===== src/rtl/fetch_pkg.sv =====
// Shared types and constants for the instruction fetch front-end.
package fetch_pkg;
   localparam int unsigned XLEN = 32;
   localparam logic [XLEN-1:0] PC_INC = 32'd4;

   typedef enum logic {FETCH, DRAIN} fetch_state_t;

   typedef struct packed {
      logic [XLEN-1:0] instr;
      logic [XLEN-1:0] pc;
   } fetch_entry_t;

   function automatic logic [XLEN-1:0] align_pc(input logic [XLEN-1:0] pc);
      return pc & ~32'h3;
   endfunction
endpackage


===== src/rtl/fetch_fifo.sv =====
// Synchronous FIFO holding fetched words; flush empties it in one cycle.
module fetch_fifo
   import fetch_pkg::*;
#(
   parameter int unsigned DEPTH = 4,
   parameter type T = fetch_entry_t
)(
   input  logic                   clk_i,
   input  logic                   rst_i,
   input  logic                   push_i,
   input  logic                   pop_i,
   input  logic                   flush_i,
   input  T                       push_data_i,
   output T                       head_o,
   output logic                   empty_o,
   output logic [$clog2(DEPTH):0] count_o
);
   localparam int unsigned AW = $clog2(DEPTH);

   T               mem_q [DEPTH];
   logic [AW-1:0]  wr_ptr_q, rd_ptr_q;
   logic [AW:0]    count_q;
   logic           do_push, do_pop;

   assign do_push = push_i && !flush_i && (count_q != (AW+1)'(DEPTH));
   assign do_pop  = pop_i && !flush_i && (count_q != '0);

   always_ff @(posedge clk_i) begin
      if (rst_i || flush_i) begin
         wr_ptr_q <= '0;
         rd_ptr_q <= '0;
         count_q  <= '0;
      end else begin
         if (do_push) wr_ptr_q <= wr_ptr_q + AW'(1);
         if (do_pop)  rd_ptr_q <= rd_ptr_q + AW'(1);
         count_q <= count_q + (AW+1)'(do_push) - (AW+1)'(do_pop);
      end
   end

   // Storage needs no reset: reads are only meaningful while count is nonzero.
   always_ff @(posedge clk_i) begin
      if (do_push) mem_q[wr_ptr_q] <= push_data_i;
   end

   assign head_o  = mem_q[rd_ptr_q];
   assign empty_o = (count_q == '0);
   assign count_o = count_q;
endmodule


===== src/rtl/instr_fetch_queue.sv =====
// Fetch stage: owns the PC, issues credit-limited memory requests, queues returned words.
//  state | meaning
//  FETCH | no stale responses in flight; responses are enqueued
//  DRAIN | drop_cnt > 0; responses from before a redirect are discarded
module instr_fetch_queue
   import fetch_pkg::*;
#(
   parameter int unsigned     DEPTH    = 4,
   parameter logic [XLEN-1:0] RESET_PC = 32'h0
)(
   input  logic                   clk_i,
   input  logic                   rst_i,
   output logic                   imem_req_valid_o,
   input  logic                   imem_req_ready_i,
   output logic [31:0]            imem_req_addr_o,
   input  logic                   imem_rsp_valid_i,
   input  logic [31:0]            imem_rsp_instr_i,
   input  logic                   redirect_i,
   input  logic [31:0]            redirect_pc_i,
   output logic                   instr_valid_o,
   input  logic                   instr_ready_i,
   output logic [31:0]            instr_o,
   output logic [31:0]            instr_pc_o,
   output logic [31:0]            instr_pc_plus4_o,
   output logic [$clog2(DEPTH):0] count_o
);
   localparam int unsigned CW = $clog2(DEPTH) + 1;

   fetch_state_t    state_q, state_d;
   logic [XLEN-1:0] fetch_pc_q, fetch_pc_d, rsp_pc_q, rsp_pc_d;
   logic [CW-1:0]   outst_q, outst_d, drop_q, drop_d, fifo_count;
   logic            req_fire, push, pop, fifo_empty;
   fetch_entry_t    head, push_entry;

   // Queue slots plus words in flight never exceed DEPTH, so a response always has room.
   assign imem_req_valid_o = !rst_i && !redirect_i &&
                             (({1'b0, fifo_count} + {1'b0, outst_q}) < (CW+1)'(DEPTH));
   assign imem_req_addr_o  = fetch_pc_q;
   assign req_fire         = imem_req_valid_o && imem_req_ready_i;
   assign push             = imem_rsp_valid_i && (state_q == FETCH) && !redirect_i;
   assign pop              = instr_valid_o && instr_ready_i && !redirect_i;
   assign push_entry.instr = imem_rsp_instr_i;
   assign push_entry.pc    = rsp_pc_q;

   always_comb begin
      fetch_pc_d = fetch_pc_q;
      rsp_pc_d   = rsp_pc_q;
      drop_d     = drop_q;
      state_d    = state_q;
      outst_d    = outst_q + CW'(req_fire) - CW'(imem_rsp_valid_i);
      if (redirect_i) begin
         fetch_pc_d = align_pc(redirect_pc_i);
         rsp_pc_d   = align_pc(redirect_pc_i);
         drop_d     = outst_d;
      end else begin
         if (req_fire) fetch_pc_d = fetch_pc_q + PC_INC;
         if (imem_rsp_valid_i) begin
            if (state_q == DRAIN) drop_d = drop_q - CW'(1);
            else                  rsp_pc_d = rsp_pc_q + PC_INC;
         end
      end
      case (state_q)
         FETCH:   if (drop_d != '0) state_d = DRAIN;
         DRAIN:   if (drop_d == '0) state_d = FETCH;
         default: state_d = FETCH;
      endcase
   end

   always_ff @(posedge clk_i) begin
      if (rst_i) state_q <= FETCH;
      else       state_q <= state_d;
   end

   always_ff @(posedge clk_i) begin
      if (rst_i) begin
         fetch_pc_q <= RESET_PC;
         rsp_pc_q   <= RESET_PC;
         outst_q    <= '0;
         drop_q     <= '0;
      end else begin
         fetch_pc_q <= fetch_pc_d;
         rsp_pc_q   <= rsp_pc_d;
         outst_q    <= outst_d;
         drop_q     <= drop_d;
      end
   end

   fetch_fifo #(.DEPTH(DEPTH), .T(fetch_entry_t)) u_fifo (
      .clk_i       (clk_i),
      .rst_i       (rst_i),
      .push_i      (push),
      .pop_i       (pop),
      .flush_i     (redirect_i),
      .push_data_i (push_entry),
      .head_o      (head),
      .empty_o     (fifo_empty),
      .count_o     (fifo_count)
   );

   // Data outputs read as zero while empty so nothing stale leaks to decode.
   assign instr_valid_o    = !fifo_empty;
   assign instr_o          = instr_valid_o ? head.instr : '0;
   assign instr_pc_o       = instr_valid_o ? head.pc : '0;
   assign instr_pc_plus4_o = instr_valid_o ? head.pc + PC_INC : '0;
   assign count_o          = fifo_count;
endmodule

===== config.mk =====
export PLATFORM = asap7
export DESIGN_NAME = instr_fetch_queue
export DESIGN_NICKNAME = d
export VERILOG_FILES = /design/src/rtl/fetch_pkg.sv /design/src/rtl/fetch_fifo.sv /design/src/rtl/instr_fetch_queue.sv
export SDC_FILE = /design/constraint.sdc
export NUM_CORES = 1
export LEC_CHECK = 0
export ABC_AREA = 0
export CAP_MARGIN = 20
export CORE_AREA = 1.5 1.5 19.3 32.7
export CORNER = BC
export CTS_BUF_LIST = BUFx16f_ASAP7_75t_R
export DETAILED_ROUTE_END_ITERATION = 12
export DIE_AREA = 0 0 20.8 34.2
export DONT_BUFFER_PORTS = 1
export GPL_TIMING_DRIVEN = 0
export SYNTH_ARGS = -nofsm -noshare
export SYNTH_HDL_FRONTEND = slang
export SYNTH_SLANG_ARGS = --single-unit

===== constraint.sdc =====
# times in ps, capacitances in fF
create_clock -name clk_i -period 360 [get_ports clk_i]
set_input_delay 54 -clock clk_i [delete_from_list [all_inputs] [get_ports clk_i]]
set_output_delay 54 -clock clk_i [all_outputs]
set_load 2 [all_outputs]

==> run summary, run 1 <==
Crit Path Max Fanout - 10
Die height - 34.20 µm
HP Class - in2reg
Pre-antenna DRT Iters - 4
Fmax - 2598 MHz
Clock Path Buffers - 3
Post-Syn Area - 244.5 µm²
Antenna diode count - 0
Post-synth ARST share - 0
Adder-cell share of the synthesized area - 0.0008348
Placed Cells - 2178
Largest family of logic cells by synthesized area - simple AND/OR/NAND/NOR gates
Worst Setup Slack post-DPL - -39.39 ps
Fin cells - 2270
Actual slew at the worst max-slew pin - 65.02 ps
# setup viols final - 19
Hold Violations, Final - 0
Vias in the first global route - 15790
Pwr/cell area - 16830 nW/µm²
Worst-path clk slew - 16 ps
CP Class - reg2out
Final Wtd Congestion - 0.5927
HPWL Detailed - 4948 µm
Final Instance Area - 265.8 µm²
Sw frac - 0.3023
# fillers - 2901
Seq pwr share - 0.480
Int Power - 3.121 mW
Clk sinks - 324
Clock power frac - 0.216
Core Area - 551.6 µm²
Ys Warns - 1
Final min period - 384.9 ps
CP arrival - 331 ps
Post-DRT Antenna Nets - 0
WL final - 6467 µm
Via Count - 17160
Violated checks - negative setup slack
Vias per cell - 7.558
Net switching power - 1.352 mW
Slew HR - 0.7968
Area growth syn-to-layout - 8.699%
P_leak - 186.7 nW
Synth Register Bits - 324
IO Count - 203
Post-synthesis simple-gate area fraction - 0.2548
Compound-Gate Fraction of Synth Area - 0.2503
Row cnt - 115
Initial detailed-routing violation count - 266
Avg WL per Cell - 2.849 µm
Share of layout cells above drive strength 1 - 0.4000
Initial Util - 0.4433
Max-capacitance violation count - 0
I/O Buffers - 0
Hold path depth - 1
Top cells by area, synth - DFFHQNx1 39%, AND2x2 7.6%, NAND2x1 6.5%
Worst Clk Skew - 6.154 ps
Xor/xnor cell area share of the yosys netlist - 0.02892
Clock root buffer master - BUFx16f
Reg2Reg Depth - 14
DRC Markers - 0
CP Capture Type - primary output
Worst-skew pair later-pin latency - 58 ps
Worst VDD drop - 4.291 mV
Total CTS buffers - 17
Distinct cells, synth - 42
Worst path required time - 306 ps
Placed standard-cell area - 251.4 µm²
Wire length of the first global-routing pass - 9359 µm
Largest area contributor in the netlist - DFFHQNx1
Most used flip-flop cell after synthesis - DFFHQNx1
Final Max Tran Viols - 0
Chip Width - 20.80 µm
Grt total ovfl - 0
Combinational power share - 0.305
Largest net degree at the start of global routing - 27
H-tree depth - 1
Sequential share of the synthesized area - 0.3864
Tot GR Track Use - 0.1049
Mean Syn Cell Area - 0.1258 µm²
RSZ-0062 raised after global routing - true
CTS tree - built
Final critical-path share of the clock period - 1.069
Area fraction of the dominant cell type after synthesis - 0.3864
Startpoint Class - flip-flop
Final worst-path setup slack - -24.92 ps
Status - complete, but fails checks
Die area - 711.4 µm²
Mapped Cells - 1943
Nets@finish - 2102
-- worst max-delay path: stages (launching register included) --
cell and delay (ps):
DFFHQNx2 56, BUFx6f 22, BUFx6f 16, AND2x2 19, AO211x2 19, AOI22x1 18
AND5x2 29, AND4x2 31, BUFx6f 16, BUFx6f 12, NAND2x2 5, AND3x4 20
-- Yosys cell counts, drive strengths merged (16+ instances only) --
master and count:
DFFHQN 324, AND2 213, NAND2 182, AO21 176, BUF 165, INV 147
OA21 112, NOR2 111, AOI21 105, OA211 104, AND3 70, OR3 41
OR2 37, XNOR2 32, OAI21 25, OR4 24, AO211 16
-- sequential cells by signal, summed over array words and instances (netlist names), named ones only --
| signal | cells |
|---|---|
| drop_q | 3 |
| imem_req_addr_o | 30 |
| state_q | 1 |
| u_fifo.count_o | 3 |
| outst_q | 3 |
| u_fifo.wr_ptr_q | 2 |
| u_fifo.mem_q | 248 |
| rsp_pc_q | 30 |
| u_fifo.rd_ptr_q | 2 |
-- logic make-up after synthesis --
| family | after synthesis |
|---|---|
| buf+inv | 312 |
| compound gates | 562 |
| fa+ha+maj | 1 |
| flops | 324 |
| xor+xnor | 44 |
| simple gates | 699 |
| other cells | 1 |
-- layout make-up --
| cell class | instances | area [µm²] | area share |
|---|---|---|---|
| Clock buffer | 18 | 5.774 | 0.02172 |
| Sequential cell | 324 | 94.49 | 0.3555 |
| Timing Repair Buffer | 65 | 5.584 | 0.02101 |
| Tap cell | 230 | 6.707 | 0.02523 |
| Inverter | 147 | 6.488 | 0.02441 |
| Buffer | 164 | 13.66 | 0.05140 |
| Tie cell | 6 | 0.2624 | 0.0009874 |
| Clock inverter | 10 | 0.6998 | 0.002633 |
| Multi-Input combinational cell | 1306 | 132.1 | 0.4971 |
-- metal layers --
metal	wire length, µm	global-route usage	up-vias
M5	85	0.01190	0
M1	-	-	6627
M2	2235	0.2096	9583
M7	0	0	-
M3	3592	0.2510	856
M4	554	0.02753	91
M6	0	0	0
-- through the flow --
| stage | TNS [ps] | hold slack (ps) | power, mW | utilization |
|---|---|---|---|---|
| global placement | -59.10 | 35.42 | 3.483 | 0.4558 |
| finish | -274.6 | 6.656 | 4.474 | 0.4818 |
| CTS | -359.0 | 2.166 | 4.474 | 0.4805 |
| detailed placement | -57.06 | 35.76 | 3.497 | 0.4558 |
| floorplan | 0 | 34.63 | 3.350 | - |
| global route | -408.8 | 1.623 | 4.588 | 0.4818 |
-- repair_timing --
action | CTS | global route
setup buffers | 15 | 6
resized for setup | 73 | 5
pin swaps | 13 | 8
endpoints found under the hold margin | 106 | 0
cloned | 3 | 0
endpoints found under the setup margin | 53 | 21
hold buffers | 41 | 0
-- cell usage in the layout, fill, tap and decap left out, types with 3 or more instances in the layout --
cell / Yosys / layout
DFFHQNx1: 324 / 323
AND2x2: 213 / 211
NAND2x1: 182 / 179
BUFx2: 144 / 168
AO21x1: 176 / 168
INVx1: 145 / 146
OA21x2: 112 / 112
NOR2x1: 111 / 109
AOI21x1: 105 / 105
OA211x2: 104 / 104
AND3x1: 70 / 63
OR3x1: 39 / 39
OR2x2: 37 / 37
XNOR2x2: 32 / 32
BUFx3: 12 / 31
OAI21x1: 25 / 25
OR4x1: 23 / 23
BUFx6f: 5 / 22
BUFx16f: 0 / 18
AO211x2: 16 / 16
XOR2x2: 11 / 11
OR5x1: 11 / 11
AO32x1: 10 / 10
AO21x2: 0 / 8
BUFx4f: 4 / 7
TIELOx1: 1 / 6
INVx3: 1 / 5
AND3x4: 0 / 5
OA222x2: 4 / 4
AOI22x1: 4 / 4
INVx2: 1 / 4
NAND2x2: 0 / 3
NOR3x1: 3 / 3
-- power by group through the flow --
| stage | Clock (mW) | Combinational, mW | Sequential [mW] |
|---|---|---|---|
| 2_1_floorplan | 0 | 1.18 | 2.17 |
| 3_3_place_gp | 0 | 1.29 | 2.19 |
| 3_5_place_dp | 0 | 1.30 | 2.19 |
| 4_1_cts | 0.972 | 1.35 | 2.15 |
| 5_1_grt | 1.00 | 1.42 | 2.16 |
| 6_report | 0.965 | 1.36 | 2.15 |
-- final timing paths --
kind                       start              endpoint  slack, ps
max                    flip-flop  instr_pc_plus4_o[30]        -25
min            redirect_pc_i[19]          rsp_pc_q[19]          7
max reg2reg    u_fifo.count_o[0]               state_q         10
min reg2reg  u_fifo.mem_q[2][26]   u_fifo.mem_q[2][26]         36
Power figures use the tool's default switching activity.
==> inputs of run 2 (changes only) <==
Settings changed: ABC_AREA 0 to 1, CORE_AREA 1.5 1.5 19.3 32.7 to 1.5 1.5 19.9 33.9, DIE_AREA 0 0 20.8 34.2 to 0 0 21.4 35.4.
==> run summary, run 2 <==
Status - complete, but fails checks (unchanged)
Violated checks - negative setup slack (unchanged)
Via Count - 18440 (was 17160)
Mean Syn Cell Area - 0.1247 µm² (was 0.1258 µm²)
Final critical-path share of the clock period - 1.007 (was 1.069)
Post-DRT Antenna Nets - 0 (unchanged)
CP Cell Sequence - BUFx12, INVx11, BUFx12f, BUFx12f, NOR2x1, NOR2x1, NOR2x1, NAND2x1, NOR2x2, NAND2x1, NOR2x1, NAND2x2, OAI21x1, NOR2x1 (was BUFx6f, BUFx6f, AND2x2, AO211x2, AOI22x1, AND5x2, AND4x2, BUFx6f, BUFx6f, NAND2x2, AND3x4)
CP Class - reg2out (unchanged)
Actual slew at the worst max-slew pin - 76.95 ps (was 65.02 ps)
Worst VDD drop - 6.032 mV (was 4.291 mV)
Final min period - 362.7 ps (was 384.9 ps)
Clock root buffer master - BUFx16f (unchanged)
CP dominant cell by count - NOR2x1 (was BUFx6f)
Row cnt - 119 (was 115)
Worst-path clk slew - 14 ps (was 16 ps)
Final Max Tran Viols - 0 (unchanged)
Post-Syn Area - 263.5 µm² (was 244.5 µm²)
Worst path required time - 306 ps (about the same)
Commonest non-fill, non-tap cell in the layout - NOR2x1 (was DFFHQNx1)
I/O Buffers - 0 (unchanged)
Total CTS buffers - 17 (unchanged)
Grt total ovfl - 0 (unchanged)
WL final - 6937 µm (was 6467 µm)
Largest net degree at the start of global routing - 28 (was 27)
Fmax - 2757 MHz (was 2598 MHz)
Mapped Cells - 2114 (was 1943)
Critical path's slowest cell - DFFHQNx1 (was DFFHQNx2)
Startpoint Class - flip-flop (unchanged)
HP Class - in2reg (unchanged)
Hold path depth - 2 (was 1)
Max-capacitance violation count - 0 (unchanged)
Max FFs per register - 248 (unchanged)
RSZ-0062 raised after global routing - true (unchanged)
Worst Hold Launch - redirect_pc_i[12] (was redirect_pc_i[19])
Final Wtd Congestion - 0.6012 (was 0.5927)
Ys Warns - 1 (unchanged)
Die area - 757.6 µm² (was 711.4 µm²)
Chip Width - 21.40 µm (was 20.80 µm)
CP arrival - 309 ps (was 331 ps)
Clock Path Buffers - 3 (unchanged)
Worst path max stage delay - 38 ps (was 56 ps)
R2R Setup Slk - 36 ps (was 10 ps)
P_leak - 186.6 nW (was 186.7 nW)
Worst hold slack - 6.296 ps (was 6.656 ps)
Crit path buf inv count - 4 (unchanged)
DRC Markers - 0 (unchanged)
Worst r2r src - u_fifo.count_o[0] (unchanged)
Area fraction of the dominant cell type after synthesis - 0.3585 (was 0.3864)
Sequential share of the synthesized area - 0.3585 (was 0.3864)
Largest area contributor in the netlist - DFFHQNx1 (unchanged)
Top-count cell post-synth - NOR2x1 (was DFFHQNx1)
Worst Clk Skew - 6.610 ps (was 6.154 ps)
Vias in the first global route - 17000 (was 15790)
CP top delay family - simple AND/OR/NAND/NOR gates (unchanged)
Initial Util - 0.4467 (was 0.4433)
Tot GR Track Use - 0.1064 (was 0.1049)
Wire length of the first global-routing pass - 10070 µm (was 9359 µm)
Vias per cell - 7.479 (was 7.558)
IO Count - 203 (unchanged)
# setup viols final - 4 (was 19)
Worst R2R End - state_q (unchanged)
Top cells by area, synth - DFFHQNx1 36%, NOR2x1 12%, AO21x1 9.9% (was DFFHQNx1 39%, AND2x2 7.6%, NAND2x1 6.5%)
Crit Path Max Fanout - 7 (was 10)
Share of layout cells above drive strength 1 - 0.2509 (was 0.4000)
Most used flip-flop cell after synthesis - DFFHQNx1 (unchanged)
Final worst-path setup slack - -2.675 ps (was -24.92 ps)
Reg2Reg Depth - 15 (was 14)
H-tree depth - 1 (unchanged)
Initial detailed-routing violation count - 226 (was 266)
Fin cells - 2466 (was 2270)
Largest Register - u_fifo.mem_q (unchanged)
Critical path depth in cells - 14 (was 11)
Pre-antenna DRT Iters - 4 (unchanged)
Antenna diode count - 0 (unchanged)
Hold Violations, Final - 0 (unchanged)
Clk sinks - 324 (unchanged)
Die height - 35.40 µm (was 34.20 µm)
Core Area - 589.9 µm² (was 551.6 µm²)
Placed Cells - 2357 (was 2178)
Synth top cells by count - 371 x NOR2x1, 324 x DFFHQNx1, 298 x AO21x1 (was 324 x DFFHQNx1, 213 x AND2x2, 182 x NAND2x1)
Post-synth ARST share - 0 (unchanged)
Pwr/cell area - 16340 nW/µm² (was 16830 nW/µm²)
Avg WL per Cell - 2.813 µm (was 2.849 µm)
Area growth syn-to-layout - 8.471% (was 8.699%)
Worst-skew pair later-pin latency - 58 ps (about the same)
Slew HR - 0.7595 (was 0.7968)
Commonest cells after routing, fill and taps aside - 358 x NOR2x1, 324 x DFFHQNx1, 298 x AO21x1 (was 323 x DFFHQNx1, 211 x AND2x2, 179 x NAND2x1)
CP Capture Type - primary output (unchanged)
Distinct cells, synth - 42 (unchanged)
Worst Hold Endpoint - rsp_pc_q[12] (was rsp_pc_q[19])
HPWL Detailed - 5413 µm (was 4948 µm)
Nets@finish - 2290 (was 2102)
CTS tree - built (unchanged)
Synth Register Bits - 324 (unchanged)
-- run 2: cell count changes in the layout (fill, tap and decap cells not counted), moves of 27 or more --
cell,delta
AND2x2,-176
AND3x1,-27
AO21x1,+130
BUFx2,-63
BUFx3,+44
NAND2x1,+64
NOR2x1,+249
NOR2x2,+33
OA211x2,-102
OA21x2,+80
OAI21x1,+68
OR2x2,-32
OR3x1,-35
XNOR2x2,-28
-- run 2: how the worst max path moves through the flow --
stage	start	to	slack, ps
floorplan	redirect_i	state_q	37
global placement	redirect_i	state_q	10
detailed placement	redirect_i	state_q	10
CTS	flip-flop	instr_pc_plus4_o[26]	-6
global route	flip-flop	instr_pc_plus4_o[28]	-12
finish	flip-flop	instr_pc_plus4_o[29]	-3
-- run 2: cells by family (layout without fill, tap and decap cells) --
kind of cell,count (synthesis),in the layout,share of synthesized area
AO/OA/AOI/OAI,718,718,0.2775
XOR/XNOR,16,16,0.009738
adder cells (fa/ha/maj),1,1,0.0007746
buffers and inverters,265,374,0.07375
flip-flops,324,324,0.3585
other,1,6,0.0001660
AND/OR/NAND/NOR,789,789,0.2796
-- run 2: timing repair --
item / CTS / global route
hold endpoints to repair: 133 / 0
pin swaps: 34 / 27
hold buffers: 37 / 0
setup endpoints to repair: 28 / 28
gates resized for setup: 21 / 15
gates cloned: 2 / 3
setup buffers: 28 / 11
-- run 2: power breakdown --
group          switching (mW)  leakage [nW]  internal [mW]
Combinational           0.832           135          0.806
Clock                   0.491          6.50          0.491
Sequential              0.219          45.1           1.83
Total                    1.54           187           3.13
-- run 2: cell type report --
class	instances	area (µm²)
Clock inverter	9	0.7436
Inverter	128	5.992
Fill cell	3102	304.1
Timing Repair Buffer	80	6.955
Tap cell	238	6.940
Multi-Input combinational cell	1524	150.5
Buffer	137	13.78
Tie cell	6	0.2624
Sequential cell	324	94.48
Clock buffer	19	6.094
Timing Repair inverter	1	0.08748
-- run 2: routing by layer --
metal	GRT usage	share of wire	wire length, µm
M6	0	0	0
M5	0.01888	0.024	167
M4	0.02915	0.083	578
M3	0.2523	0.55	3813
M7	0	0	0
M2	0.2078	0.34	2378
-- run 2: metrics by stage --
step / setup TNS (ps) / utilization / power [mW] / setup slack [ps] / instance area (µm²)
2_1_floorplan: 0 / - / 3.450 / 37.17 / 263.7
3_3_place_gp: 0 / 0.4588 / 3.588 / 10.34 / 270.7
3_5_place_dp: 0 / 0.4588 / 3.600 / 9.748 / 270.7
4_1_cts: -52.35 / 0.4810 / 4.647 / -5.849 / 283.8
5_1_grt: -164.7 / 0.4846 / 4.791 / -11.83 / 285.8
6_report: -8.226 / 0.4846 / 4.670 / -2.675 / 285.8
==> inputs of run 3 (changes only) <==
Settings changed: TNS_END_PERCENT set to 30.
==> run summary, run 3 (synthesis gave the netlist of run 2 again) <==
Status - complete, but fails checks (unchanged)
Violated checks - negative setup slack (unchanged)
Crit Path Max Fanout - 10 (was 7)
Hold Violations, Final - 0 (unchanged)
Hold path depth - 2 (unchanged)
CP arrival - 308 ps (was 309 ps)
M3 routed WL - 3846 µm (was 3813 µm)
Vias in the first global route - 16980 (was 17000)
Startpoint Class - flip-flop (unchanged)
Routed M4 length - 578 µm (unchanged)
HPWL Detailed - 5413 µm (unchanged)
Seq pwr share - 0.439 (about the same)
Reg2Reg Depth - 15 (unchanged)
DRC Markers - 0 (unchanged)
Net switching power - 1.546 mW (was 1.542 mW)
Grt total ovfl - 0 (unchanged)
Row cnt - 119 (unchanged)
R2R Setup Slk - 37 ps (was 36 ps)
Wire length of the first global-routing pass - 10040 µm (was 10070 µm)
Max FFs per register - 248 (unchanged)
Final Wtd Congestion - 0.6012 (unchanged)
Worst Hold Launch - redirect_pc_i[14] (was redirect_pc_i[12])
Initial Util - 0.4467 (unchanged)
CP Class - reg2out (unchanged)
Final min period - 362.2 ps (was 362.7 ps)
Area growth syn-to-layout - 8.731% (was 8.471%)
Clock Path Buffers - 3 (unchanged)
Area of the multi-input gates - 151.0 µm² (was 150.5 µm²)
Core Area - 589.9 µm² (unchanged)
WL final - 6959 µm (was 6937 µm)
Via Count - 18570 (was 18440)
# fillers - 3097 (was 3102)
Final critical-path share of the clock period - 1.006 (was 1.007)
Slew HR - 0.7594 (was 0.7595)
Nets@finish - 2289 (was 2290)
Largest Register - u_fifo.mem_q (unchanged)
Worst R2R End - state_q (unchanged)
Final Max Tran Viols - 0 (unchanged)
Die area - 757.6 µm² (unchanged)
Int Power - 3.133 mW (was 3.128 mW)
Worst-skew pair later-pin latency - 57 ps (was 58 ps)
Combinational power share - 0.351 (about the same)
Largest net degree at the start of global routing - 28 (unchanged)
Critical Path End - instr_pc_plus4_o[16] (was instr_pc_plus4_o[29])
Actual slew at the worst max-slew pin - 76.99 ps (was 76.95 ps)
Register area - 94.48 µm² (unchanged)
Antenna diode count - 0 (unchanged)
# setup viols final - 5 (was 4)
Pwr/cell area - 16330 nW/µm² (was 16340 nW/µm²)
I/O Buffers - 0 (unchanged)
H-tree depth - 1 (unchanged)
Initial detailed-routing violation count - 237 (was 226)
CP Capture Type - primary output (unchanged)
Worst r2r src - u_fifo.count_o[0] (unchanged)
WL M2 - 2377 µm (was 2378 µm)
Setup TNS - -4.425 ps (was -8.226 ps)
Worst Clk Skew - 5.894 ps (was 6.610 ps)
Worst-path clk slew - 14 ps (about the same)
CTS tree - built (unchanged)
Tot GR Track Use - 0.1061 (was 0.1064)
Share of layout cells above drive strength 1 - 0.2546 (was 0.2509)
IO Count - 203 (unchanged)
Final worst-path setup slack - -2.176 ps (was -2.675 ps)
Clock power frac - 0.210 (about the same)
Commonest non-fill, non-tap cell in the layout - NOR2x1 (unchanged)
Total CTS buffers - 17 (unchanged)
Vias per cell - 7.534 (was 7.479)
HP Class - in2reg (unchanged)
Worst VDD drop - 6.106 mV (was 6.032 mV)
Pre-antenna DRT Iters - 3 (was 4)
Max-capacitance violation count - 0 (unchanged)
Avg WL per Cell - 2.823 µm (was 2.813 µm)
Clk sinks - 324 (unchanged)
Sw frac - 0.3304 (was 0.3301)
Die height - 35.40 µm (unchanged)
Fmax - 2761 MHz (was 2757 MHz)
Worst Setup Slack post-DPL - 9.748 ps (unchanged)
Post-DRT Antenna Nets - 0 (unchanged)
Clock root buffer master - BUFx16f (unchanged)
RSZ-0062 raised after global routing - true (unchanged)
Commonest cells after routing, fill and taps aside - 349 x NOR2x1, 324 x DFFHQNx1, 298 x AO21x1 (was 358 x NOR2x1, 324 x DFFHQNx1, 298 x AO21x1)
Chip Width - 21.40 µm (unchanged)
Worst path required time - 306 ps (about the same)
P_leak - 187.6 nW (was 186.6 nW)
## run 3: cell count changes in the layout (fill, tap and decap cells not counted)
cell	previous run	this run
BUFx3	75	73
BUFx6f	12	13
BUFx2	105	104
NOR2x1	358	349
NOR2x2	35	44
BUFx12f	12	13
## run 3: stage by stage
stage          instance area (µm²)  utilization  power, mW  std cells  hold WS, ps
2_1_floorplan                263.7            -      3.450       2119        44.01
3_3_place_gp                 270.7       0.4588      3.588       2357        44.78
3_5_place_dp                 270.7       0.4588      3.600       2357        44.67
4_1_cts                      283.3       0.4803      4.634       2447       0.2558
5_1_grt                      286.5       0.4857      4.801       2465        1.543
6_report                     286.5       0.4857      4.679       2465        6.052
## run 3: worst min path at each step
stage	end
finish	imem_req_addr_o[14]
global placement	u_fifo.mem_q[0][46]
global route	rsp_pc_q[14]
CTS	rsp_pc_q[12]
detailed placement	u_fifo.mem_q[0][51]
floorplan	u_fifo.mem_q[0][32]
## run 3: critical path, stage by stage (launching register included)
cell,delay (ps)
DFFHQNx1,38
BUFx12,23
INVx11,10
BUFx12f,17
NOR2x2,11
NOR2x1,10
NOR2x1,16
NAND2x1,16
NOR2x2,16
INVx2,10
NOR2x2,17
NAND3x1,25
NAND2x1,12
NOR2x2,14
## run 3: cell type report
cell class,instances,share of cell area
Multi-Input combinational cell,1524,0.5271
Timing Repair Buffer,79,0.02478
Clock buffer,19,0.02127
Inverter,128,0.02091
Sequential cell,324,0.3297
Tap cell,238,0.02422
Timing Repair inverter,1,0.0003053
Tie cell,6,0.0009159
Clock inverter,9,0.002595
Buffer,137,0.04814
## run 3: metal layers
layer | track usage | vias up | part of all wire
M4 | 0.02853 | 105 | 0.083
M2 | 0.2079 | 10410 | 0.34
M7 | 0 | - | 0
M1 | - | 7158 | -
M5 | 0.01883 | 0 | 0.023
M6 | 0 | 0 | 0
M3 | 0.2516 | 899 | 0.55
## run 3: timing repair
action	in CTS	in global routing
hold buffers	37	0
setup buffers	24	14
gates resized for setup	19	28
endpoints found under the hold margin	133	0
pin swaps	35	35
endpoints found under the setup margin	28	51
gates cloned	1	4
## run 3: power by group through the flow
stage | sequential, mW | clock (mW) | combinational (mW)
final | 2.05 | 0.983 | 1.64
after global routing | 2.07 | 1.02 | 1.71
after CTS | 2.05 | 0.987 | 1.59
after detailed placement | 2.10 | 0 | 1.50
after global placement | 2.10 | 0 | 1.49
after floorplan | 2.08 | 0 | 1.37
